===== config.mk =====
export PLATFORM = ihp-sg13g2
export DESIGN_NAME = cpu16_loader
export DESIGN_NICKNAME = d
export VERILOG_FILES = /design/src/rtl/cpu16_loader.sv
export SDC_FILE = /design/constraint.sdc
export NUM_CORES = 1
export LEC_CHECK = 0
export CORE_MARGIN = 24
export CORE_UTILIZATION = 60
export DETAILED_ROUTE_END_ITERATION = 6
export DONT_BUFFER_PORTS = 1
export PLACE_DENSITY = 0.79
export SLEW_MARGIN = 25
export SYNTH_ARGS = -nofsm -noshare
export SYNTH_HDL_FRONTEND = slang
export SYNTH_SLANG_ARGS = --single-unit

===== constraint.sdc =====
create_clock -name ck -period 1.6 [get_ports ck]
set_clock_uncertainty 0.2 [all_clocks]
set_input_delay 0.24 -clock ck [delete_from_list [all_inputs] [get_ports ck]]
set_output_delay 0.24 -clock ck [all_outputs]
set_load 0.01 [all_outputs]

===== src/rtl/cpu16_loader.sv =====
// cpu16 program loader: encodes instructions into 16-bit IR words and writes
// them big-endian into byte-wide instruction memory while stalling fetch.
module cpu16_loader #(
    parameter int AW = 6
) (
    input  logic          ck,
    input  logic          rst,
    input  logic          start,
    input  logic          finish,
    input  logic          in_valid,
    output logic          in_ready,
    input  logic [1:0]    op,
    input  logic [3:0]    dest,
    input  logic [3:0]    src,
    input  logic          raw,
    input  logic [15:0]   raw_word,
    output logic          mem_we,
    output logic [AW-1:0] mem_addr,
    output logic [7:0]    mem_wdata,
    output logic [AW-1:0] count,
    output logic          full,
    output logic          hold
);

    localparam int PW = AW + 1;
    localparam logic [AW-1:0] CAP = AW'(2 ** (AW - 1));

    typedef enum logic [1:0] {
        IDLE,
        LOAD,
        WR_HI,
        WR_LO
    } state_t;

    state_t        state;
    logic [PW-1:0] ptr;
    logic [7:0]    word_lo;
    logic          pend_fin;
    logic [3:0]    func;
    logic [15:0]   enc;
    logic [AW-1:0] count_nxt;
    logic          accept;

    always_comb begin
        func = 4'b1110;
        case (op)
            2'd0:    func = 4'b1010;
            2'd1:    func = 4'b0010;
            2'd2:    func = 4'b1100;
            default: func = 4'b1110;
        endcase
        enc = raw ? raw_word : {4'b0000, dest, func, src};
    end

    assign in_ready  = (state == LOAD) && !full;
    // Pointer MSB only sets once capacity is reached, so it doubles as a wrap guard.
    assign accept    = in_valid && in_ready && !ptr[PW-1];
    assign hold      = (state != IDLE);
    assign count_nxt = count + AW'(1);

    always_ff @(posedge ck) begin
        if (rst) begin
            state     <= IDLE;
            ptr       <= '0;
            word_lo   <= '0;
            pend_fin  <= 1'b0;
            mem_we    <= 1'b0;
            mem_addr  <= '0;
            mem_wdata <= '0;
            count     <= '0;
            full      <= 1'b0;
        end else begin
            case (state)
                IDLE: begin
                    if (start) begin
                        state <= LOAD;
                        ptr   <= '0;
                        count <= '0;
                        full  <= 1'b0;
                    end
                end
                LOAD: begin
                    if (accept) begin
                        word_lo   <= enc[7:0];
                        mem_we    <= 1'b1;
                        mem_addr  <= ptr[AW-1:0];
                        mem_wdata <= enc[15:8];
                        state     <= WR_HI;
                    end else if (finish) begin
                        state <= IDLE;
                    end else if (start) begin
                        ptr   <= '0;
                        count <= '0;
                        full  <= 1'b0;
                    end
                end
                WR_HI: begin
                    mem_addr  <= ptr[AW-1:0] + AW'(1);
                    mem_wdata <= word_lo;
                    if (finish) pend_fin <= 1'b1;
                    state <= WR_LO;
                end
                WR_LO: begin
                    mem_we   <= 1'b0;
                    ptr      <= ptr + PW'(2);
                    count    <= count_nxt;
                    if (count_nxt == CAP) full <= 1'b1;
                    pend_fin <= 1'b0;
                    state    <= (pend_fin || finish) ? IDLE : LOAD;
                end
                default: state <= IDLE;
            endcase
        end
    end

endmodule


==> results of run 1 <==
layout make-up:
class / count / share of cell area
clock buffers: 9 / 0.0288
inverters: 21 / 0.0252
clock inverters: 1 / 0.00120
repair buffers: 37 / 0.0715
multi-input cells: 169 / 0.390
tie cells: 39 / 0.0624
flip-flops and latches: 39 / 0.421
worst paths after layout:
check	from	endpoint	slack, ps	cells after the start
worst min-delay path	op[0]	word_lo[7]	4	3
worst min register to register	word_lo[3]	mem_wdata[3]	90	2
worst max-delay path	ptr[6]	state[0]	60	6
worst max register to register	ptr[6]	state[0]	60	6
worst register-to-register path: cells and delay by family, from the launching register on:
family                 cells  stage delay, ps
AO/OA/AOI/OAI              2             130
buffers and inverters      2             550
flip-flops                 1             200
AND/OR/NAND/NOR            2             340
per-layer routing:
layer,up-vias,global-route usage,part of all wire
Metal5,-,0,0
Metal4,0,0,0.021
Metal3,35,0.0968,0.44
Metal2,848,0.162,0.54
Metal1,989,-,-
stage by stage:
step / worst slack (ps) / std cells / hold slack, ps / utilization
after floorplan: 396 / 288 / 64.1 / -
after CTS: 14.5 / 308 / 5.82 / 0.689
after detailed placement: 187 / 293 / 75.8 / 0.655
after global placement: 197 / 293 / 75.7 / 0.655
final: 55.7 / 315 / 4.14 / 0.697
after global routing: 11.4 / 315 / 9.30 / 0.697
registers in the layout, indices dropped and copies added, names as in the netlist:
signal     flops
count          6
full           1
state          2
pend_fin       1
mem_we         1
mem_addr       6
ptr            6
word_lo        8
mem_wdata      8
cell usage in the layout (no fill, tap or decap), drive strengths merged:
cell	netlist	routed
a21o	2	2
a21oi	47	47
a221oi	1	1
a22oi	2	2
and2	2	2
and4	1	1
buf	20	41
dfrbpq	39	39
dlygate4sd3	0	5
inv	21	22
mux2	19	19
nand2	12	12
nand2b	4	4
nand3	12	12
nand3b	1	1
nand4	2	2
nor2	14	14
nor2b	5	5
nor3	15	15
nor4	6	6
o21ai	20	20
or2	2	2
or3	1	1
or4	1	1
tiehi	1	39
power groups by stage:
| stage | registers, uW | clock network, uW | logic (uW) |
|---|---|---|---|
| 5_1_grt | 1390 | 465 | 209 |
| 2_1_floorplan | 1390 | 0 | 160 |
| 6_report | 1380 | 423 | 187 |
| 3_5_place_dp | 1400 | 0 | 164 |
| 4_1_cts | 1380 | 433 | 179 |
| 3_3_place_gp | 1400 | 0 | 160 |
timing repair:
item / CTS / global route
hold endpoints to repair: 21 / 0
resized for setup: 0 / 1
hold buffers: 5 / 0
endpoints found under the setup margin: 0 / 1
setup buffers: 0 / 3
cell families (layout without fill, tap and decap cells):
family                 after synthesis  in the layout  share of synthesized area
AND/OR/NAND/NOR                     78             78                      0.173
buffers and inverters               41             68                     0.0961
flip-flops                          39             39                      0.468
multiplexers                        19             19                     0.0845
other                                1             39                    0.00178
AO/OA/AOI/OAI                       72             72                      0.176
==> results_dict.tcl, run 1 <==
set metrics [dict create \
    outcome "completed" \
    slowest_delay_ps 400 \
    setup_violations 0 \
    ys_seq_elements 39 \
    dr.pass1.iters 4 \
    start_util 0.626 \
    p_comb_frac 0.094 \
    critPathRequiredTime_ps 1510 \
    yosys_warnings 1 \
    synth_largest_area_cell "dfrbpq_1" \
    ant_nets 0 \
    postSynthAreaPerCell_um2 16.3 \
    drt_iter0_drc 118 \
    power.density_nw_per_um2 439 \
    tapCellCount 0 \
    crit_path_end_kind "flop" \
    cap_violations 0 \
    drt-metal2-wl_mm 4.30 \
    port-buffer-count 0 \
    synth_common_cells "39 x dfrbpq_1, 38 x a21oi_1, 21 x inv_1, 20 x o21ai_1, 19 x mux2_1" \
    max_freq_ghz 0.648 \
    hp-class "in -> reg" \
    nFillCells 324 \
    syn2layout_area_growth_pct 11.3 \
    antenna_found_initial 0 \
    place_congestion 0.523 \
    grt_pass1_wl_mm 12.1 \
    crit_buf_inv 2 \
    cts_num_sinks 39 \
    place_hpwl_mm 5.86 \
    ys_types 31 \
    fin_setup_tns_ps 0 \
    critPathArrivalTime_ps 1450 \
    clk_pin_slew_ps 40 \
    fin_area_um2 4540 \
    rows 21 \
    seq_area_frac_synth 0.468 \
    hold_violations 0 \
    pwr-share-seq 0.694 \
    routed_via_density 5.94 \
    wl_metal3_mm 3.47 \
    die_h_um 130 \
    drv_fanout 0 \
    routed_wl_mm 7.94 \
    grt_overflow 0 \
    rsz0062_at_grt "false" \
    drc 0 \
    irDropWorstVdd_v 0.00505 \
    cts_tree "done" \
    vias 1872 \
    p_int_uw 1650 \
    drive_gt1_frac 0.0762 \
    power.switching_uw 346 \
    dieArea_um2 17000 \
    start_kind "flop" \
    clockBufferDepth 2 \
    placed_cell_area_um2 4270 \
    synth_cells 250 \
    sequential_cell_area_um2 1910 \
    grt_pass1_vias 1884 \
    power_leakage_uw 0.141 \
    cts.htree.levels 3 \
    ios 56 \
    wl_per_cell_um 25.2 \
    cpMaxStageDelayCell "dlygate4sd3_1" \
    timing.final.crit_period_ps 1540 \
    antenna_cells 0 \
    crit_chain "nand2b_1, buf_1, or3_2, o21ai_1, a221oi_1, dlygate4sd3_1" \
    fin_crit_sh 0.965 \
    slew_headroom 0.898 \
    multi_input_area_um2 1770 \
    grt_usage 0.0627 \
    path_max_fanout 6 \
    crit_type "reg -> reg" \
    worst_pin_slew_ps 257 \
    die_x_um 130 \
    yosys.cell_count.top_type "dfrbpq_1" \
    cts_made_buffers 9 \
    synthFlopType "dfrbpq_1" \
    drv_slew 0 \
    synth_top_cell_area_share 0.468 \
    clkPwrFrac 0.212 \
    netlist_top_cells_area "dfrbpq_1 47%, a21oi_1 8.5%, mux2_1 8.5%" \
    core_area_um2 6520 \
    finalPower_uw 1990 \
    power_switching_share 0.173 \
    root_buffer "buf_4" \
    syn-cell-area_um2 4080 \
    fin_nets 348 \
    route.metal4.wl_um 167 \
    cp_top_family "buffers and inverters" \
    clock_latency_ps 220 \
    grt_max_degree 23 \
]
Note: power is estimated with default switching activity, not from simulation.
==> inputs of run 2 (changes only) <==
--- a/config.mk
+++ b/config.mk
@@ -10,7 +10,7 @@
 export DETAILED_ROUTE_END_ITERATION = 6
 export DONT_BUFFER_PORTS = 1
 export PLACE_DENSITY = 0.79
-export SLEW_MARGIN = 25
+export SLEW_MARGIN = 0
 export SYNTH_ARGS = -nofsm -noshare
 export SYNTH_HDL_FRONTEND = slang
 export SYNTH_SLANG_ARGS = --single-unit
==> constraint.sdc (replaced) <==
create_clock -name ck -period 1.45 [get_ports ck]
set_clock_uncertainty 0.2 [all_clocks]
set_input_delay 0.2175 -clock ck [delete_from_list [all_inputs] [get_ports ck]]
set_output_delay 0.2175 -clock ck [all_outputs]
set_load 0.01 [all_outputs]
==> run 2 against run 1 <==
  * Clock-buffer cell count unchanged
  * Largest cell class unchanged
  * Routed wire length is 0.57% lower
  * Critical endpoint is now pend_fin
  * Flip-flop and latch count unchanged
  * Final cell count up 2.2%
  * Sequential power increased by 11%
  * First-iteration DRC count shrank 16%
  * Sequential share of layout area is 1.1 points lower
  * Fmax grew 12%
  * Setup slack improved by 9.9 ps
  * Die area did not move
==> results_dict.tcl, run 2 (synthesis gave the netlist of run 1 again) <==
set metrics [dict create \
    drt_iter0_drc 99 \
    irDropWorstVdd_v 0.00268 \
    ant_nets 0 \
    grt_overflow 0 \
    fin_crit_sh 0.955 \
    critPathArrivalTime_ps 1290 \
    antenna_found_initial 0 \
    grt_pass1_vias 1789 \
    hold_depth 4 \
    setup_violations 0 \
    slew_headroom 0.925 \
    dr.pass1.iters 4 \
    timing.rr.end "pend_fin" \
    clk_pin_slew_ps 40 \
    clockBufferDepth 2 \
    fin_nets 355 \
    start_kind "flop" \
    min_from "raw" \
    antenna_cells 0 \
    grt_pass1_wl_mm 11.9 \
    fin_setup_tns_ps 0 \
    start_util 0.626 \
    drv_slew 0 \
    rows 21 \
    grt_usage 0.0618 \
    holdWs_ps 5.49 \
    cts.htree.levels 3 \
    dieArea_um2 17000 \
    tapCellCount 0 \
    final_cell_mix "39 x dfrbpq_1, 39 x tiehi, 38 x a21oi_1, 25 x buf_1, 22 x inv_1" \
    drv_fanout 0 \
    outcome "completed" \
    dpl_worst_slack_ps 92.4 \
    grt_max_degree 22 \
    crit_path_end_kind "flop" \
    vias 1902 \
    place_congestion 0.525 \
    core_area_um2 6520 \
    syn2layout_area_growth_pct 14.2 \
    rr_worst_depth 4 \
    path_max_fanout 8 \
    root_buffer "buf_4" \
    routed_via_density 5.91 \
    critPathRequiredTime_ps 1360 \
    hp-class "in -> reg" \
    wl_per_cell_um 24.5 \
    drc 0 \
    fin_ws_ps 65.6 \
    cts_made_buffers 9 \
    die_h_um 130 \
    cts_tree "done" \
    max_freq_ghz 0.722 \
    r2r_start "state[1]" \
    reg.largest.list "mem_wdata (8), word_lo (8)" \
    power.density_nw_per_um2 472 \
    cap_violations 0 \
    final_util 0.715 \
    hold_violations 0 \
    ff2ff_setup_slack_ps 70 \
    port-buffer-count 0 \
    die_x_um 130 \
    crit_type "reg -> reg" \
    routed_wl_mm 7.89 \
    place_hpwl_mm 5.93 \
    hold_end "mem_wdata[6]" \
    worst_pin_slew_ps 187 \
    power_leakage_uw 0.139 \
    drive_gt1_frac 0.0839 \
    timing.final.crit_period_ps 1380 \
    clock_latency_ps 220 \
    cts_num_sinks 39 \
    ios 56 \
]
-- run 2: changes by cell type in the layout (fill, tap and decap cells not counted) --
cell           previous run  this run
buf_1                    29        25
buf_2                     2         6
dlygate4sd3_1             5        12
or3_1                     0         1
or3_2                     1         0
-- run 2: where the power goes --
part | internal, uW | switching [uW] | total (uW)
sequential | 1510 | 24.5 | 1530
combinational | 94.2 | 121 | 215
clock | 229 | 225 | 455
-- run 2: cell type report --
class,count,area (um2)
multi-input combinational,169,1770
clock inverter,1,5.44
timing repair buffer,44,446
tie,39,283
inverter,21,114
fill,299,1860
sequential,39,1910
clock buffer,9,131
-- run 2: worst max-delay path by stage --
stage                     slack, ps     start           end
after floorplan                 260      full      count[1]
after global placement          130  state[1]        ptr[6]
after detailed placement         90  state[0]        ptr[4]
after CTS                        10       rst  mem_wdata[7]
after global routing             -6  state[1]   mem_addr[4]
final                            70  state[1]      pend_fin
-- run 2: routing by layer --
| metal | track usage | up-vias | wire (um) |
|---|---|---|---|
| Metal1 | - | 1003 | - |
| Metal2 | 0.156 | 857 | 4160 |
| Metal3 | 0.0982 | 42 | 3590 |
| Metal4 | 0 | 0 | 136 |
| Metal5 | 0 | - | 0 |
-- run 2: critical path, stage by stage (launching register included) --
cell and delay [ps]:
dfrbpq_1 270, buf_1 160, and2_1 190, nor3_1 70, dlygate4sd3_1 380
-- run 2: metrics by stage --
step | instance area, um2 | power (uW) | std cells
3_5_place_dp | 4280 | 1730 | 295
2_1_floorplan | 4350 | 1710 | 288
3_3_place_gp | 4280 | 1720 | 295
5_1_grt | 4660 | 2280 | 322
6_report | 4660 | 2200 | 322
4_1_cts | 4620 | 2210 | 317
-- run 2: what timing repair did --
| action | 4_1_cts | 5_1_grt |
|---|---|---|
| gates resized for setup | 0 | 2 |
| endpoints found under the setup margin | 0 | 21 |
| endpoints found under the hold margin | 27 | 0 |
| setup buffers | 0 | 2 |
| hold buffers | 12 | 0 |
==> inputs of run 3 (changes only) <==
--- a/config.mk
+++ b/config.mk
@@ -5,11 +5,13 @@
 export SDC_FILE = /design/constraint.sdc
 export NUM_CORES = 1
 export LEC_CHECK = 0
+export CELL_PAD_IN_SITES_DETAIL_PLACEMENT = 2
+export CELL_PAD_IN_SITES_GLOBAL_PLACEMENT = 2
 export CORE_MARGIN = 24
-export CORE_UTILIZATION = 60
+export CORE_UTILIZATION = 40
 export DETAILED_ROUTE_END_ITERATION = 6
 export DONT_BUFFER_PORTS = 1
-export PLACE_DENSITY = 0.79
+export PLACE_DENSITY_LB_ADDON = 0.1
 export SLEW_MARGIN = 0
 export SYNTH_ARGS = -nofsm -noshare
 export SYNTH_HDL_FRONTEND = slang
==> run 3 against run 2 <==
  * Sequential power hardly changed
  * Fmax increased by 2.3%
  * Non-clock buffer count decreased by 1
  * First-iteration DRC count is 42% lower
  * Routed wire length grew 15%
  * Via count shrank 3.0%
  * Global-route usage decreased by 0.32 points
==> results_dict.tcl, run 3 (synthesis gave the netlist of run 1 again) <==
set metrics [dict create \
    ff2ff_setup_slack_ps 110 \
    final_util 0.474 \
    wl_per_cell_um 28.3 \
    die_h_um 149 \
    cts_made_buffers 9 \
    drv_fanout 0 \
    path_max_fanout 1 \
    worst_pin_slew_ps 188 \
    timing.rr.end "ptr[4]" \
    final_cell_mix "39 x dfrbpq_1, 39 x tiehi, 38 x a21oi_1, 22 x inv_1, 20 x o21ai_1" \
    outcome "completed" \
    grt_pass1_vias 2092 \
    core_area_um2 9910 \
    crit_path_end_kind "flop" \
    p_comb_frac 0.100 \
    drt_iter0_drc 57 \
    p_int_uw 1830 \
    drive_gt1_frac 0.106 \
    rows 26 \
    rr_worst_depth 5 \
    critPathRequiredTime_ps 1350 \
    antenna_cells 0 \
    fin_nets 354 \
    start_kind "input port" \
    drc 0 \
    routed_wl_mm 9.07 \
    power.density_nw_per_um2 477 \
    cts_num_sinks 39 \
    cts_tree "done" \
    vias 1844 \
    fin_setup_tns_ps 0 \
    r2r_start "state[0]" \
    crit_type "in -> reg" \
    routed_via_density 5.74 \
    slew_headroom 0.925 \
    clkPwrFrac 0.218 \
    finalPower_uw 2240 \
    clock_latency_ps 230 \
    place_inst 295 \
    antenna_found_initial 0 \
    port-buffer-count 0 \
    ios 56 \
    max_freq_ghz 0.739 \
    clk_pin_slew_ps 40 \
    syn2layout_area_growth_pct 15.0 \
    timing.final.crit_period_ps 1350 \
    dieArea_um2 22200 \
    pwr-share-seq 0.682 \
    hp-class "in -> reg" \
    die_x_um 149 \
    cts.htree.levels 3 \
    nFillCells 663 \
    root_buffer "buf_4" \
    power_leakage_uw 0.335 \
    clockBufferDepth 2 \
    hold_violations 0 \
    worstSetupStartpoint "raw_word[15]" \
    start_util 0.412 \
    cp-endpoint "mem_wdata[7]" \
    tapCellCount 0 \
    place_congestion 0.538 \
    finalNonFillerCells 321 \
    fin_crit_sh 0.933 \
    setup_violations 0 \
    ant_nets 0 \
    power_switching_share 0.181 \
    reg.largest.list "mem_wdata (8), word_lo (8)" \
    dr.pass1.iters 4 \
    grt_overflow 0 \
    irDropWorstVdd_v 0.00413 \
    place_hpwl_mm 6.76 \
    power.switching_uw 405 \
    grt_pass1_wl_mm 14.2 \
    cap_violations 0 \
    grt_usage 0.0586 \
    drv_slew 0 \
    grt_max_degree 22 \
    critPathArrivalTime_ps 1250 \
    rsz0062_at_grt "false" \
]
[run 3: cell types whose count changed in the layout (fill, tap and decap cells not counted)]
cell           before  now
buf_2               6   10
buf_1              25   19
nor4_2              0    2
or3_2               0    1
or3_1               1    0
dlygate4sd3_1      12   13
nor4_1              6    4
[run 3: layer usage]
| metal | wire [um] | vias up | part of all wire | track usage |
|---|---|---|---|---|
| Metal4 | 117 | 0 | 0.013 | 0 |
| Metal5 | 0 | - | 0 | 0 |
| Metal2 | 4680 | 826 | 0.52 | 0.143 |
| Metal1 | - | 1002 | - | - |
| Metal3 | 4280 | 16 | 0.47 | 0.0964 |
[run 3: final cells by class]
| class | count | area [um2] | area share |
|---|---|---|---|
| clock buffer | 9 | 131 | 0.0278 |
| tie | 39 | 283 | 0.0603 |
| multi-input combinational | 169 | 1790 | 0.382 |
| timing repair buffer | 43 | 455 | 0.0971 |
| inverter | 21 | 114 | 0.0244 |
| sequential | 39 | 1910 | 0.407 |
| clock inverter | 1 | 5.44 | 0.00116 |
[run 3: power by group through the flow]
stage | Clock [uW] | Combinational (uW) | Sequential (uW)
floorplan | 0 | 177 | 1540
global placement | 0 | 181 | 1550
detailed placement | 0 | 186 | 1550
CTS | 505 | 213 | 1530
global route | 553 | 253 | 1530
finish | 487 | 223 | 1530
[run 3: worst min path at each step]
| stage | from | to | slack (ps) | cells past startpoint |
|---|---|---|---|---|
| after detailed placement | word_lo[2] | mem_wdata[2] | 80 | 2 |
| after CTS | raw | mem_wdata[5] | 3 | 4 |
| after floorplan | pend_fin | pend_fin | 60 | 2 |
| final | raw | mem_wdata[5] | 6 | 4 |
| after global placement | pend_fin | pend_fin | 80 | 2 |
| after global routing | src[2] | word_lo[2] | 7 | 3 |
[run 3: worst max-delay path, cell delays in order]
cell and delay [ps]:
dlygate4sd3_1 350, nand2_1 50, dlygate4sd3_1 380, nor4_1 120, a21oi_1 70, a21oi_1 70
[run 3: repair_timing]
action / in CTS / in global routing
gates resized for setup: 0 / 7
hold buffers: 11 / 2
hold endpoints to repair: 24 / 1
setup buffers: 0 / 0
setup endpoints to repair: 0 / 20
[run 3: metrics by stage]
step	hold slack, ps	worst slack, ps	cell area [um2]
after floorplan	64.1	255	4350
after global placement	79.1	117	4290
after detailed placement	83.2	69.9	4290
after CTS	3.42	36.7	4610
after global routing	7.17	2.97	4690
final	5.97	97.1	4690
